$ cat src/rtl/alu_collect_pkg.sv
// Shared types, command codes and command-classification helpers for the ALU operand collector.
package alu_collect_pkg;

    localparam int unsigned CMD_W = 4;

    typedef enum logic [1:0] {IDLE, WAIT_A, WAIT_B, ISSUE} state_e;
    typedef enum logic [1:0] {OK, TIMEOUT, NO_OPERAND, BAD_CMD} err_e;

    // MODE=1 (arithmetic)
    localparam logic [CMD_W-1:0] CMD_ADD       = 4'd0;
    localparam logic [CMD_W-1:0] CMD_SUB       = 4'd1;
    localparam logic [CMD_W-1:0] CMD_ADD_CIN   = 4'd2;
    localparam logic [CMD_W-1:0] CMD_SUB_CIN   = 4'd3;
    localparam logic [CMD_W-1:0] CMD_INC_A     = 4'd4;
    localparam logic [CMD_W-1:0] CMD_DEC_A     = 4'd5;
    localparam logic [CMD_W-1:0] CMD_INC_B     = 4'd6;
    localparam logic [CMD_W-1:0] CMD_DEC_B     = 4'd7;
    localparam logic [CMD_W-1:0] CMD_CMP       = 4'd8;
    localparam logic [CMD_W-1:0] CMD_MUL_INC   = 4'd9;
    localparam logic [CMD_W-1:0] CMD_MUL_SHIFT = 4'd10;

    // MODE=0 (logical)
    localparam logic [CMD_W-1:0] CMD_AND       = 4'd0;
    localparam logic [CMD_W-1:0] CMD_NAND      = 4'd1;
    localparam logic [CMD_W-1:0] CMD_OR        = 4'd2;
    localparam logic [CMD_W-1:0] CMD_NOR       = 4'd3;
    localparam logic [CMD_W-1:0] CMD_XOR       = 4'd4;
    localparam logic [CMD_W-1:0] CMD_XNOR      = 4'd5;
    localparam logic [CMD_W-1:0] CMD_NOT_A     = 4'd6;
    localparam logic [CMD_W-1:0] CMD_NOT_B     = 4'd7;
    localparam logic [CMD_W-1:0] CMD_SHR1_A    = 4'd8;
    localparam logic [CMD_W-1:0] CMD_SHL1_A    = 4'd9;
    localparam logic [CMD_W-1:0] CMD_SHR1_B    = 4'd10;
    localparam logic [CMD_W-1:0] CMD_SHL1_B    = 4'd11;
    localparam logic [CMD_W-1:0] CMD_ROL_A_B   = 4'd12;
    localparam logic [CMD_W-1:0] CMD_ROR_A_B   = 4'd13;

    function automatic logic cmd_in_range(logic mode, logic [CMD_W-1:0] cmd);
        return mode ? (cmd <= CMD_MUL_SHIFT) : (cmd <= CMD_ROR_A_B);
    endfunction

    function automatic logic is_two_op(logic mode, logic [CMD_W-1:0] cmd);
        if (mode) begin
            return cmd inside {CMD_ADD, CMD_SUB, CMD_ADD_CIN, CMD_SUB_CIN,
                               CMD_CMP, CMD_MUL_INC, CMD_MUL_SHIFT};
        end
        return cmd inside {CMD_AND, CMD_NAND, CMD_OR, CMD_NOR, CMD_XOR, CMD_XNOR,
                           CMD_ROL_A_B, CMD_ROR_A_B};
    endfunction

    // Single-operand commands: 1 when the command consumes OPA, 0 when it consumes OPB.
    function automatic logic needs_a(logic mode, logic [CMD_W-1:0] cmd);
        if (mode) begin
            return cmd inside {CMD_INC_A, CMD_DEC_A};
        end
        return cmd inside {CMD_NOT_A, CMD_SHR1_A, CMD_SHL1_A};
    endfunction

endpackage

$ cat src/rtl/alu_operand_collector_timeout.sv
// Second-operand wait counter: cleared outside the wait window, expired at TIMEOUT-1.
module alu_timeout_counter #(
    parameter int unsigned TIMEOUT = 16
) (
    input  logic CLK,
    input  logic RESET,
    input  logic clear,
    input  logic enable,
    output logic expired
);

    localparam int unsigned CntW = (TIMEOUT > 2) ? $clog2(TIMEOUT) : 1;

    logic [CntW-1:0] cnt_q;

    always_ff @(posedge CLK or posedge RESET) begin
        if (RESET) begin
            cnt_q <= '0;
        end else if (clear) begin
            cnt_q <= '0;
        end else if (enable) begin
            cnt_q <= cnt_q + CntW'(1);
        end
    end

    assign expired = (cnt_q == CntW'(TIMEOUT - 1));

endmodule

$ cat src/rtl/alu_operand_collector.sv
// Collects OPA/OPB (possibly in separate cycles) into one ALU request issued over valid/ready.
// Optional saturating statistics counters are built when ALU_COLLECT_STATS_EN is defined.
module alu_operand_collector
    import alu_collect_pkg::*;
#(
    parameter int unsigned WIDTH     = 8,
    parameter int unsigned CMD_WIDTH = 4,
    parameter int unsigned TIMEOUT   = 16
) (
    input  logic                 CLK,
    input  logic                 RESET,
    input  logic                 CE,
    input  logic                 MODE,
    input  logic [CMD_WIDTH-1:0] CMD,
    input  logic [1:0]           INP_VALID,
    input  logic [WIDTH-1:0]     OPA,
    input  logic [WIDTH-1:0]     OPB,
    input  logic                 CIN,
    output logic                 in_ready,
    output logic                 iss_valid,
    input  logic                 iss_ready,
    output logic [WIDTH-1:0]     iss_opa,
    output logic [WIDTH-1:0]     iss_opb,
    output logic [CMD_WIDTH-1:0] iss_cmd,
    output logic                 iss_mode,
    output logic                 iss_cin,
    output logic [1:0]           iss_err,
    output logic [15:0]          stat_timeouts,
    output logic [15:0]          stat_issues
);

    state_e               state_q, state_d;
    err_e                 err_q, err_d;
    logic [WIDTH-1:0]     opa_q, opa_d, opb_q, opb_d;
    logic [CMD_WIDTH-1:0] cmd_q, cmd_d;
    logic                 mode_q, mode_d, cin_q, cin_d;
    logic                 live_q;
    logic                 accept, go_wait, waiting, expired, handshake;

    // live_q keeps in_ready low until the first clock after reset release.
    assign in_ready  = live_q && (state_q != ISSUE);
    assign accept    = CE && in_ready;
    assign waiting   = (state_q == WAIT_A) || (state_q == WAIT_B);
    assign handshake = (state_q == ISSUE) && iss_ready;

    alu_timeout_counter #(
        .TIMEOUT (TIMEOUT)
    ) u_timeout (
        .CLK     (CLK),
        .RESET   (RESET),
        .clear   (!(waiting || go_wait)),
        .enable  (waiting || go_wait),
        .expired (expired)
    );

    always_comb begin
        state_d = state_q;
        err_d   = err_q;
        opa_d   = opa_q;
        opb_d   = opb_q;
        cmd_d   = cmd_q;
        mode_d  = mode_q;
        cin_d   = cin_q;
        go_wait = 1'b0;
        unique case (state_q)
            IDLE: begin
                if (accept) begin
                    cmd_d   = CMD;
                    mode_d  = MODE;
                    cin_d   = CIN;
                    opa_d   = INP_VALID[0] ? OPA : '0;
                    opb_d   = INP_VALID[1] ? OPB : '0;
                    state_d = ISSUE;
                    err_d   = OK;
                    if (!cmd_in_range(MODE, CMD)) begin
                        err_d = BAD_CMD;
                    end else if (INP_VALID == 2'b00) begin
                        err_d = NO_OPERAND;
                    end else if (INP_VALID != 2'b11) begin
                        if (is_two_op(MODE, CMD)) begin
                            go_wait = 1'b1;
                            state_d = INP_VALID[0] ? WAIT_B : WAIT_A;
                        end else if (needs_a(MODE, CMD) != INP_VALID[0]) begin
                            err_d = NO_OPERAND;
                        end
                    end
                end
            end
            WAIT_A: begin
                if (accept && INP_VALID[0]) begin
                    opa_d   = OPA;
                    state_d = ISSUE;
                end else if (expired) begin
                    err_d   = alu_collect_pkg::TIMEOUT;
                    state_d = ISSUE;
                end
            end
            WAIT_B: begin
                if (accept && INP_VALID[1]) begin
                    opb_d   = OPB;
                    state_d = ISSUE;
                end else if (expired) begin
                    err_d   = alu_collect_pkg::TIMEOUT;
                    state_d = ISSUE;
                end
            end
            ISSUE: begin
                if (iss_ready) begin
                    state_d = IDLE;
                end
            end
            default: state_d = IDLE;
        endcase
    end

    always_ff @(posedge CLK or posedge RESET) begin
        if (RESET) begin
            state_q <= IDLE;
            err_q   <= OK;
            opa_q   <= '0;
            opb_q   <= '0;
            cmd_q   <= '0;
            mode_q  <= 1'b0;
            cin_q   <= 1'b0;
            live_q  <= 1'b0;
        end else begin
            state_q <= state_d;
            err_q   <= err_d;
            opa_q   <= opa_d;
            opb_q   <= opb_d;
            cmd_q   <= cmd_d;
            mode_q  <= mode_d;
            cin_q   <= cin_d;
            live_q  <= 1'b1;
        end
    end

    assign iss_valid = (state_q == ISSUE);
    assign iss_opa   = opa_q;
    assign iss_opb   = opb_q;
    assign iss_cmd   = cmd_q;
    assign iss_mode  = mode_q;
    assign iss_cin   = cin_q;
    assign iss_err   = err_q;

`ifdef ALU_COLLECT_STATS_EN
    logic [15:0] stat_timeouts_q, stat_issues_q;

    always_ff @(posedge CLK or posedge RESET) begin
        if (RESET) begin
            stat_timeouts_q <= '0;
            stat_issues_q   <= '0;
        end else if (handshake) begin
            if (stat_issues_q != 16'hFFFF) begin
                stat_issues_q <= stat_issues_q + 16'd1;
            end
            if ((err_q == alu_collect_pkg::TIMEOUT) && (stat_timeouts_q != 16'hFFFF)) begin
                stat_timeouts_q <= stat_timeouts_q + 16'd1;
            end
        end
    end

    assign stat_timeouts = stat_timeouts_q;
    assign stat_issues   = stat_issues_q;
`else
    assign stat_timeouts = '0;
    assign stat_issues   = '0;
`endif

endmodule

$ cat config.mk
export PLATFORM = asap7
export DESIGN_NAME = alu_operand_collector
export DESIGN_NICKNAME = d
export VERILOG_FILES = /design/src/rtl/alu_collect_pkg.sv /design/src/rtl/alu_operand_collector_timeout.sv /design/src/rtl/alu_operand_collector.sv
export SDC_FILE = /design/constraint.sdc
export NUM_CORES = 1
export LEC_CHECK = 0
export BUFFER_PORTS_ARGS = -buffer_cell BUFx2_ASAP7_75t_R
export CAP_MARGIN = 10
export CORE_UTILIZATION = 53
export CORNER = TC
export CTS_CLUSTER_DIAMETER = 50
export DETAILED_ROUTE_END_ITERATION = 6
export PLACE_DENSITY = 0.87
export SLEW_MARGIN = 20
export SYNTH_ARGS = -nofsm -noshare
export SYNTH_HDL_FRONTEND = slang
export SYNTH_HIERARCHICAL = 1
export SYNTH_MINIMUM_KEEP_SIZE = 0
export SYNTH_SLANG_ARGS = --single-unit
$ cat constraint.sdc
# times in ps, capacitances in fF
create_clock -name CLK -period 785 [get_ports CLK]
set_input_delay 157 -clock CLK [delete_from_list [all_inputs] [get_ports CLK]]
set_output_delay 157 -clock CLK [all_outputs]
set_load 2 [all_outputs]
==> run_results.csv, run 1 <==
group,metric,value,unit
route,wl_per_cell,1.52,um
global_routing,grt_start_max_net_pins,28,
pwr,p_per_area,7100,nW/um2
clock_tree,clkSinkCount,31,
clock_tree,path_clk_slew,29,ps
synthesis,synthArstFlopShare,100,%
pwr,sequentialPowerShare,38.5,%
clock_tree,cts_tree,"done",
job,max_cap_viol_count,0,
worst_hold_path,worstHoldEndpoint,"iss_err[1]",
floorplan,die_area,81.1,um2
route,drc_errors,0,
route,m3WireLength,235,um
floorplan,initial_core_util,55.3,%
global_routing,grt_pass1_wl,817,um
final_layout,drive_above_1_share,29.8,%
floorplan,die_h,9.00,um
route,first_pass_iters,4,
placed_design,gp_congestion,0.520,
setup_path,endpoint_kind,"flop",
worst_hold_path,hp-start,"iss_err[1]",
setup_path,worstReg2RegEnd,"u_timeout/cnt_q[3]",
setup_path,cp-start-kind,"input pin",
synthesis,avgSynthCellArea,0.131,um2
clock_tree,post_cts_resize_count,0,
worst_hold_path,hold_depth,1,
pwr,p_sw,85.3,uW
floorplan,rows,25,
route,via_per_inst,5.96,
pwr,intPower,140,uW
global_routing,grtUsageTotal,7.90,%
clock_tree,cts_root_buf,"BUFx2",
timing,setup_tns,0,ps
global_routing,first_global_vias,2025,
synthesis,yosys.area.top_type,"DFFASRHQNx1",
timing,setup_violations,0,
route,ant_nets,0,
synthesis,synthTopCellsByArea,"DFFASRHQNx1 45%, BUFx2 10%, AO32x1 7.6%",
setup_path,worst-r2r-cell-count,7,
timing,slew_headroom,27.8,%
final_layout,num-nets-final,309,
placed_design,pre_cts_slack,339,ps
floorplan,core,47.0,um2
synthesis,synth.top_cell.area_share,45.2,%
setup_path,path_buf_inv,2,
clock_tree,clockBufferDepth,2,
setup_path,r2r-start,"state_q[1]",
floorplan,die_x,9.00,um
synthesis,synth_flop_cell,"DFFASRHQNx1",
final_layout,fillCellCount,288,
timing,fin_skew,4.38,ps
setup_path,cp_data_arrival_time,430,ps
synthesis,ys_seq_area_share,45.2,%
route,wl_m2,156,um
synthesis,synth_cell_type_count,33,
route,drtIter0Drc,33,
setup_path,cp_max_fo,12,
setup_path,critical_path_class,"in -> reg",
clock_tree,cts_setup_buffers,0,
synthesis,synthTopCellsByCount,"37 x INVx1, 36 x BUFx2, 31 x DFFASRHQNx1",
final_layout,antenna_cells,0,
synthesis,post-synth-top-count-cell,"INVx1",
synthesis,synth-seq-cells,31,
synthesis,syn_inst,199,
timing,rsz0062_at_grt,"false",
final_layout,syn2layout_area_growth,22.3,%
placed_design,hpwl,403,um
clock_tree,worstSkewPairLatency,50,ps
timing,tightest_slew,231,ps
setup_path,cp_slowest_cell,"AND3x1",
setup_path,cpPeakStageDelay,59,ps
pwr,p_sw_share,37.8,%
timing,fin_crit,397,ps
timing,timing.final.max_slew_violations,0,
pwr,p_clk_share,14.3,%
clock_tree,cts_made_buffers,5,
timing,setup_ws,388,ps
pwr,combPwrFrac,47.2,%
clock_tree,postCtsHoldBufs,0,
timing,post-route-period-util,50.6,%
route,num_vias,1979,
worst_hold_path,hold_path_class,"reg -> reg",
setup_path,critPathMostFrequentCell,"AND3x1",
pwr,power_leakage,0.0184,uW
route,m4_length,72,um
timing,timing.fmax,2520,MHz
global_routing,grt_overflow,0,
run_status,status,"finished clean",
setup_path,regToRegSetupSlack,396,ps
route,drt_wl_total,503,um
clock_tree,cts-htree-levels,2,
setup_path,critical_path_required,817,ps
floorplan,io_pins,86,
timing,hold_viol,0,
synthesis,netlist_area,26.0,um2
pwr,peakVddDrop,1.54,mV
synthesis,ys_warn_count,33,
setup_path,cp_cell_sequence,"BUFx2, AND3x1, NAND2x1, OR3x1, AND3x1, INVx1, AND5x1, AO21x2",
placed_design,port_buffers,53,
setup_path,critical-path-top-delay-family,"simple AND/OR/NAND/NOR gates",
final_layout,fin_util,67.6,%
[sequential cells by signal, summed over array words and instances (netlist names)]
register and count:
u_timeout/cnt_q 4, iss_opb 8, iss_mode 1, iss_opa 8, live_q 1, iss_cmd 4, iss_err 2, iss_cin 1
state_q 2
[stage by stage]
| stage | cells | power, uW | area (um2) | hold slack, ps |
|---|---|---|---|---|
| floorplan | 260 | 169 | 28.7 | 55.1 |
| global placement | 324 | 193 | 31.0 | 58.3 |
| detailed placement | 324 | 195 | 31.0 | 58.8 |
| CTS | 332 | 226 | 31.8 | 58.0 |
| global route | 332 | 234 | 31.8 | 60.6 |
| finish | 332 | 226 | 31.8 | 58.0 |
[how the worst max path moves through the flow]
stage               startpoint            endpoint  slack, ps  cells after the start
floorplan               CMD[3]  u_timeout/cnt_q[3]        409                      8
CTS                         CE  u_timeout/cnt_q[3]        390                      8
global placement            CE  u_timeout/cnt_q[3]        345                      8
global route                CE  u_timeout/cnt_q[3]        382                      8
finish                      CE  u_timeout/cnt_q[3]        388                      8
detailed placement          CE  u_timeout/cnt_q[3]        339                      8
[layout by cell type, fill, tap and decap left out, drive strengths merged, types with 3 or more instances in the layout]
cell	count
AND2	4
AND3	7
AO21	13
AO221	3
AO32	17
BUF	60
DFFASRHQN	31
INV	40
NAND2	5
NOR2	4
OA21	7
OA211	3
OAI21	3
OR3	5
OR4	3
TIEHI	32
TIELO	32
[final cells by class]
type	instances	area [um2]	share of cell area [%]
multi-input cells	87	9.37	29.5
flip-flops and latches	31	11.8	37.0
tie cells	64	2.80	8.80
well taps	50	1.46	4.59
clock buffers	7	0.744	2.34
inverters	39	1.74	5.46
clock inverters	1	0.0729	0.229
repair buffers	53	3.86	12.2
[routing by layer]
layer	vias to the layer above	part of all wire, %	track usage, %
M6	0	0	0
M2	1027	31	15.4
M7	-	0	0
M3	165	47	15.0
M4	45	14	4.43
M5	0	7.8	4.25
M1	742	-	-
[power groups by stage]
stage          clock [uW]  combinational [uW]  sequential (uW)
2_1_floorplan           0                86.5             82.8
3_3_place_gp            0                 105             88.1
3_5_place_dp            0                 106             88.6
4_1_cts              32.6                 107             87.0
5_1_grt              34.1                 112             88.3
6_report             32.3                 106             86.9
[cells by family (layout without fill, tap and decap cells)]
group                     after synthesis  after routing  synth area share [%]
other                                   3             64                 0.505
and+or+nand+nor                        34             34                  12.5
DFF                                    31             31                  45.2
xor gates and xnor gates                2              2                  1.23
buffers and inverters                  78            100                  18.2
AOI/OAI and AO/OA                      51             51                  22.4
Note: power is estimated with default switching activity, not from simulation.
==> run 2, diff against run 1 <==
--- a/config.mk
+++ b/config.mk
@@ -7,11 +7,11 @@
 export LEC_CHECK = 0
 export BUFFER_PORTS_ARGS = -buffer_cell BUFx2_ASAP7_75t_R
 export CAP_MARGIN = 10
-export CORE_UTILIZATION = 53
+export CORE_UTILIZATION = 49
 export CORNER = TC
 export CTS_CLUSTER_DIAMETER = 50
 export DETAILED_ROUTE_END_ITERATION = 6
-export PLACE_DENSITY = 0.87
+export PLACE_DENSITY = 0.81
 export SLEW_MARGIN = 20
 export SYNTH_ARGS = -nofsm -noshare
 export SYNTH_HDL_FRONTEND = slang
==> constraint.sdc (replaced) <==
# times in ps, capacitances in fF
create_clock -name CLK -period 390 [get_ports CLK]
set_input_delay 78 -clock CLK [delete_from_list [all_inputs] [get_ports CLK]]
set_output_delay 78 -clock CLK [all_outputs]
set_load 2 [all_outputs]
==> run 2 against run 1 <==
Effect of this change: worst hold slack worse by 31 ps; sequential share of layout area is 0.24 points lower; routed wire length is 0.99% lower; critical endpoint unchanged.
==> run_results.csv, run 2 (synthesized netlist as in run 1, its figures left out) <==
group,metric,value,unit
run_status,status,"finished clean",
floorplan,initial_core_util,51.2,%
timing,setup_tns,0,ps
timing,hold_viol,0,
timing,post-route-period-util,79.8,%
pwr,p_clk_share,13.7,%
timing,tightest_slew,232,ps
clock_tree,cts_made_buffers,5,
route,via_per_inst,5.85,
floorplan,rows,26,
timing,setup_ws,78.9,ps
clock_tree,worstSkewPairLatency,49,ps
final_layout,syn2layout_area_growth,23.1,%
timing,timing.final.max_slew_violations,0,
route,wl_per_cell,1.48,um
route,first_pass_iters,4,
worst_hold_path,hold_path_class,"in -> async",
final_layout,num-nets-final,311,
setup_path,cp_data_arrival_time,347,ps
route,drtIter0Drc,47,
timing,fin_crit,311,ps
setup_path,cp_slowest_cell,"DFFASRHQNx1",
floorplan,die_area,86.2,um2
clock_tree,cts_root_buf,"BUFx2",
global_routing,grt_start_max_net_pins,28,
setup_path,cp_cell_sequence,"INVx2, AND3x1, NAND2x1, OR3x1, AND3x1, INVx1, AND5x1, AO21x2",
pwr,p_sw_share,37.4,%
pwr,sequentialPowerShare,37.4,%
final_layout,final_cell_mix,"59 x BUFx2, 37 x INVx1, 32 x TIELOx1, 32 x TIEHIx1, 31 x DFFASRHQNx1",
final_layout,fin_area,32.0,um2
final_layout,antenna_cells,0,
clock_tree,post_cts_resize_count,0,
global_routing,first_global_vias,1856,
clock_tree,path_clk_slew,28,ps
clock_tree,clockBufferDepth,2,
setup_path,critical_path_required,426,ps
global_routing,grt_pass1_wl,804,um
clock_tree,cts_tree,"done",
pwr,intPower,284,uW
global_routing,grt_overflow,0,
pwr,power_leakage,0.0186,uW
clock_tree,cts-htree-levels,2,
timing,setup_violations,0,
floorplan,core,50.8,um2
clock_tree,clkSinkCount,31,
route,drc_errors,0,
timing,fin_skew,4.82,ps
job,max_cap_viol_count,0,
setup_path,path_buf_inv,2,
pwr,peakVddDrop,2.54,mV
floorplan,io_pins,86,
placed_design,pre_cts_slack,66.4,ps
setup_path,regToRegSetupSlack,79,ps
timing,rsz0062_at_grt,"false",
global_routing,grtUsageTotal,7.24,%
route,num_vias,1965,
final_layout,final_common_cell,"BUFx2",
setup_path,cp_max_fo,8,
placed_design,port_buffers,53,
setup_path,critPathMostFrequentCell,"AND3x1",
setup_path,critical_path_class,"reg -> reg",
final_layout,drive_above_1_share,30.3,%
setup_path,endpoint_kind,"flop",
timing,timing.fmax,3210,MHz
clock_tree,cts_setup_buffers,0,
setup_path,critical-path-top-delay-family,"simple AND/OR/NAND/NOR gates",
setup_path,cpPeakStageDelay,72,ps
placed_design,gp_congestion,0.507,
pwr,p_sw,170,uW
setup_path,cp-start-kind,"flop",
floorplan,die_h,9.28,um
route,drt_wl_total,498,um
pwr,p_per_area,14200,nW/um2
timing,slew_headroom,27.5,%
clock_tree,postCtsHoldBufs,0,
pwr,power,454,uW
floorplan,die_x,9.28,um
placed_design,dpl_cell_area,31.2,um2
placed_design,hpwl,398,um
route,ant_nets,0,
pwr,combPwrFrac,48.9,%
## run 2: worst paths after layout
check / startpoint / endpoint / cells after the start
max: live_q / u_timeout/cnt_q[3] / 8
min: RESET / u_timeout/cnt_q[0] / 2
max reg2reg: live_q / u_timeout/cnt_q[3] / 8
min reg2reg: iss_err[1] / iss_err[1] / 1
max in group asynchronous: RESET / iss_opa[5] / 2
min in group CLK: OPA[2] / iss_opa[2] / 2
## run 2: worst register-to-register path: cells and delay by family, from the launching register on
kind            cells  stage delay (ps)
simple gates        5              170
flops               1               72
buf+inv             2               38
compound gates      1               18
## run 2: per-layer routing
layer / track usage, % / up-vias / wire (um)
M1: - / 746 / -
M2: 15.5 / 1007 / 175
M3: 12.6 / 164 / 218
M4: 3.64 / 48 / 65
M5: 4.39 / 0 / 39
M6: 0 / 0 / 0
M7: 0 / - / 0
## run 2: cell type report
class | instances | area (um2)
clock buffer | 8 | 0.787
fill | 307 | 18.8
inverter | 39 | 1.74
multi-input combinational | 87 | 9.37
tie | 64 | 2.80
sequential | 31 | 11.8
tap | 52 | 1.52
timing repair buffer | 55 | 4.04
## run 2: power groups by stage
stage / registers, uW / clock network, uW / logic [uW]
3_3_place_gp: 172 / 0 / 220
5_1_grt: 172 / 65.8 / 234
3_5_place_dp: 173 / 0 / 223
2_1_floorplan: 167 / 0 / 174
6_report: 170 / 62.2 / 222
4_1_cts: 170 / 63.0 / 223
## run 2: metrics by stage
stage	std cells	hold WS, ps	utilization (%)
5_1_grt	336	24.1	63.0
4_1_cts	336	25.8	63.0
3_3_place_gp	328	58.6	61.5
6_report	336	27.4	63.0
3_5_place_dp	328	59.7	61.5
2_1_floorplan	260	55.1	-
==> run 3, diff against run 2 <==
--- a/config.mk
+++ b/config.mk
@@ -7,11 +7,11 @@
 export LEC_CHECK = 0
 export BUFFER_PORTS_ARGS = -buffer_cell BUFx2_ASAP7_75t_R
 export CAP_MARGIN = 10
-export CORE_UTILIZATION = 49
+export CORE_UTILIZATION = 44
 export CORNER = TC
 export CTS_CLUSTER_DIAMETER = 50
 export DETAILED_ROUTE_END_ITERATION = 6
-export PLACE_DENSITY = 0.81
+export PLACE_DENSITY = 0.77
 export SLEW_MARGIN = 20
 export SYNTH_ARGS = -nofsm -noshare
 export SYNTH_HDL_FRONTEND = slang
==> constraint.sdc (replaced) <==
# times in ps, capacitances in fF
create_clock -name CLK -period 270 [get_ports CLK]
set_input_delay 54 -clock CLK [delete_from_list [all_inputs] [get_ports CLK]]
set_output_delay 54 -clock CLK [all_outputs]
set_load 2 [all_outputs]
==> run 3 against run 2 <==
Effect of this change: the run now ends with negative setup slack unresolved; combinational power up 69%; worst hold slack worse by 23 ps; flip-flop and latch count unchanged; clock power up 39%; die area up 8.9%; highest routed layer unchanged; largest power group unchanged; utilization down 2.8 points; first-iteration DRC count up 51%; power up 54%; critical path depth unchanged; via count up 5.9%; register-to-register slack worse by 81 ps; sequential share of layout area down 2.8 points.
==> run_results.csv, run 3 (synthesized netlist as in run 1, its figures left out) <==
group,metric,value,unit
global_routing,grt_overflow,0,
clock_tree,cts_made_buffers,5,
global_routing,grtUsageTotal,7.55,%
setup_path,cpPeakStageDelay,69,ps
setup_path,critical_path_required,315,ps
route,drtIter0Drc,71,
floorplan,core,57.6,um2
floorplan,die_x,9.69,um
route,first_pass_iters,2,
timing,timing.fmax,3670,MHz
clock_tree,cts_tree,"done",
timing,tightest_slew,82.2,ps
final_layout,antenna_cells,0,
setup_path,cp_cell_sequence,"INVx2, AND3x4, NAND2x2, OR3x1, NAND3x1, INVx1, OR3x1, AO21x2",
placed_design,hpwl,445,um
global_routing,grt_pass1_wl,890,um
route,via_per_inst,5.65,
job,max_cap_viol_count,0,
setup_path,critical-path-top-delay-family,"simple AND/OR/NAND/NOR gates",
setup_path,cp_slowest_cell,"DFFASRHQNx1",
clock_tree,clkSinkCount,31,
final_layout,fin_cells,368,
clock_tree,cts_root_buf,"BUFx2",
setup_path,endpoint_kind,"flop",
pwr,p_per_area,20100,nW/um2
timing,fin_crit,272,ps
floorplan,initial_core_util,45.2,%
clock_tree,cts-htree-levels,2,
setup_path,path_buf_inv,2,
setup_path,critical_path_class,"reg -> reg",
route,ant_nets,0,
timing,hold_viol,0,
setup_path,path_depth,8,
route,drt_wl_total,551,um
placed_design,dpl_cell_area,33.7,um2
floorplan,die_h,9.69,um
setup_path,worst-r2r-cell-count,8,
floorplan,die_area,93.8,um2
setup_path,cp_max_fo,3,
global_routing,first_global_vias,2095,
timing,setup_violations,1,
run_status,status,"complete, but fails checks",
setup_path,cp_data_arrival_time,318,ps
floorplan,rows,28,
global_routing,grt_start_max_net_pins,28,
final_layout,final_cell_mix,"60 x BUFx2, 37 x INVx1, 32 x TIELOx1, 32 x TIEHIx1, 31 x DFFASRHQNx1",
placed_design,port_buffers,53,
setup_path,cp-start-kind,"flop",
clock_tree,path_clk_slew,29,ps
final_layout,drive_above_1_share,37.2,%
floorplan,io_pins,86,
route,drc_errors,0,
placed_design,dp.cells,357,
timing,timing.hold.ws,4.54,ps
route,num_vias,2081,
timing,rsz0062_at_grt,"true",
timing,fin_skew,4.28,ps
clock_tree,clockBufferDepth,2,
final_layout,fin_util,60.2,%
worst_hold_path,hold_path_class,"in -> async",
timing,post-route-period-util,101,%
final_layout,fin_area,34.7,um2
clock_tree,post_cts_resize_count,0,
setup_path,critPathMostFrequentCell,"OR3x1",
timing,timing.final.max_slew_violations,0,
placed_design,gp_congestion,0.518,
timing,slew_headroom,74.3,%
pwr,peakVddDrop,3.76,mV
final_layout,num-nets-final,339,
timing,setup_ws,-2.40,ps
final_layout,syn2layout_area_growth,33.4,%
route,wl_per_cell,1.50,um
clock_tree,worstSkewPairLatency,50,ps
final_layout,final_common_cell,"BUFx2",
timing,setup_tns,-2.40,ps
pwr,power_leakage,0.0220,uW
run_status,failed_checks,"negative setup slack",
## run 3: path summary, 6_finish.rpt
path                            start                 end  slack [ps]
setup / recovery               live_q  u_timeout/cnt_q[3]          -2
hold / removal                  RESET  u_timeout/cnt_q[0]           5
setup reg to reg               live_q  u_timeout/cnt_q[3]          -2
hold reg to reg            iss_err[1]          iss_err[1]          61
max in group asynchronous       RESET            iss_mode         210
min in group CLK               OPB[1]          iss_opb[1]          22
## run 3: power by group
part,total (uW),switching (uW),internal (uW)
logic,376,192,184
registers,237,21.8,215
clock network,86.2,44.7,41.4
## run 3: per-stage QoR
stage                     worst slack, ps  power, uW
after global routing                -7.32        728
final                               -2.40        699
after CTS                           -1.19        702
after detailed placement            -17.8        614
after floorplan                     -7.37        495
after global placement              -10.3        608
## run 3: worst reg2reg max path, delay by kind of cell (launching register included)
family                 cells  stage delay (ps)
AND/OR/NAND/NOR            5              136
flip-flops                 1               69
buffers and inverters      2               37
AO/OA/AOI/OAI              1               27
## run 3: layer usage
metal / wire length [um] / global-route usage [%] / share of wire (%)
M2: 179 / 14.6 / 32
M3: 253 / 14.9 / 46
M4: 81 / 3.96 / 15
M5: 36 / 3.76 / 6.5
M6: 0 / 0 / 0
M7: 0 / 0 / 0
## run 3: final cells by class
type                    instances  area (um2)
fillers                       302        22.9
flip-flops and latches         31        11.8
multi-input cells              87        9.55
repair buffers                 83        6.49
tie cells                      64        2.80
inverters                      39        1.74
well taps                      56        1.63
clock buffers                   8       0.714
## run 3: timing repair
item,in CTS,in global routing
hold buffers,0,0
setup endpoints to repair,4,5
pin swaps,0,1
setup buffers,2,1
cloned,0,0
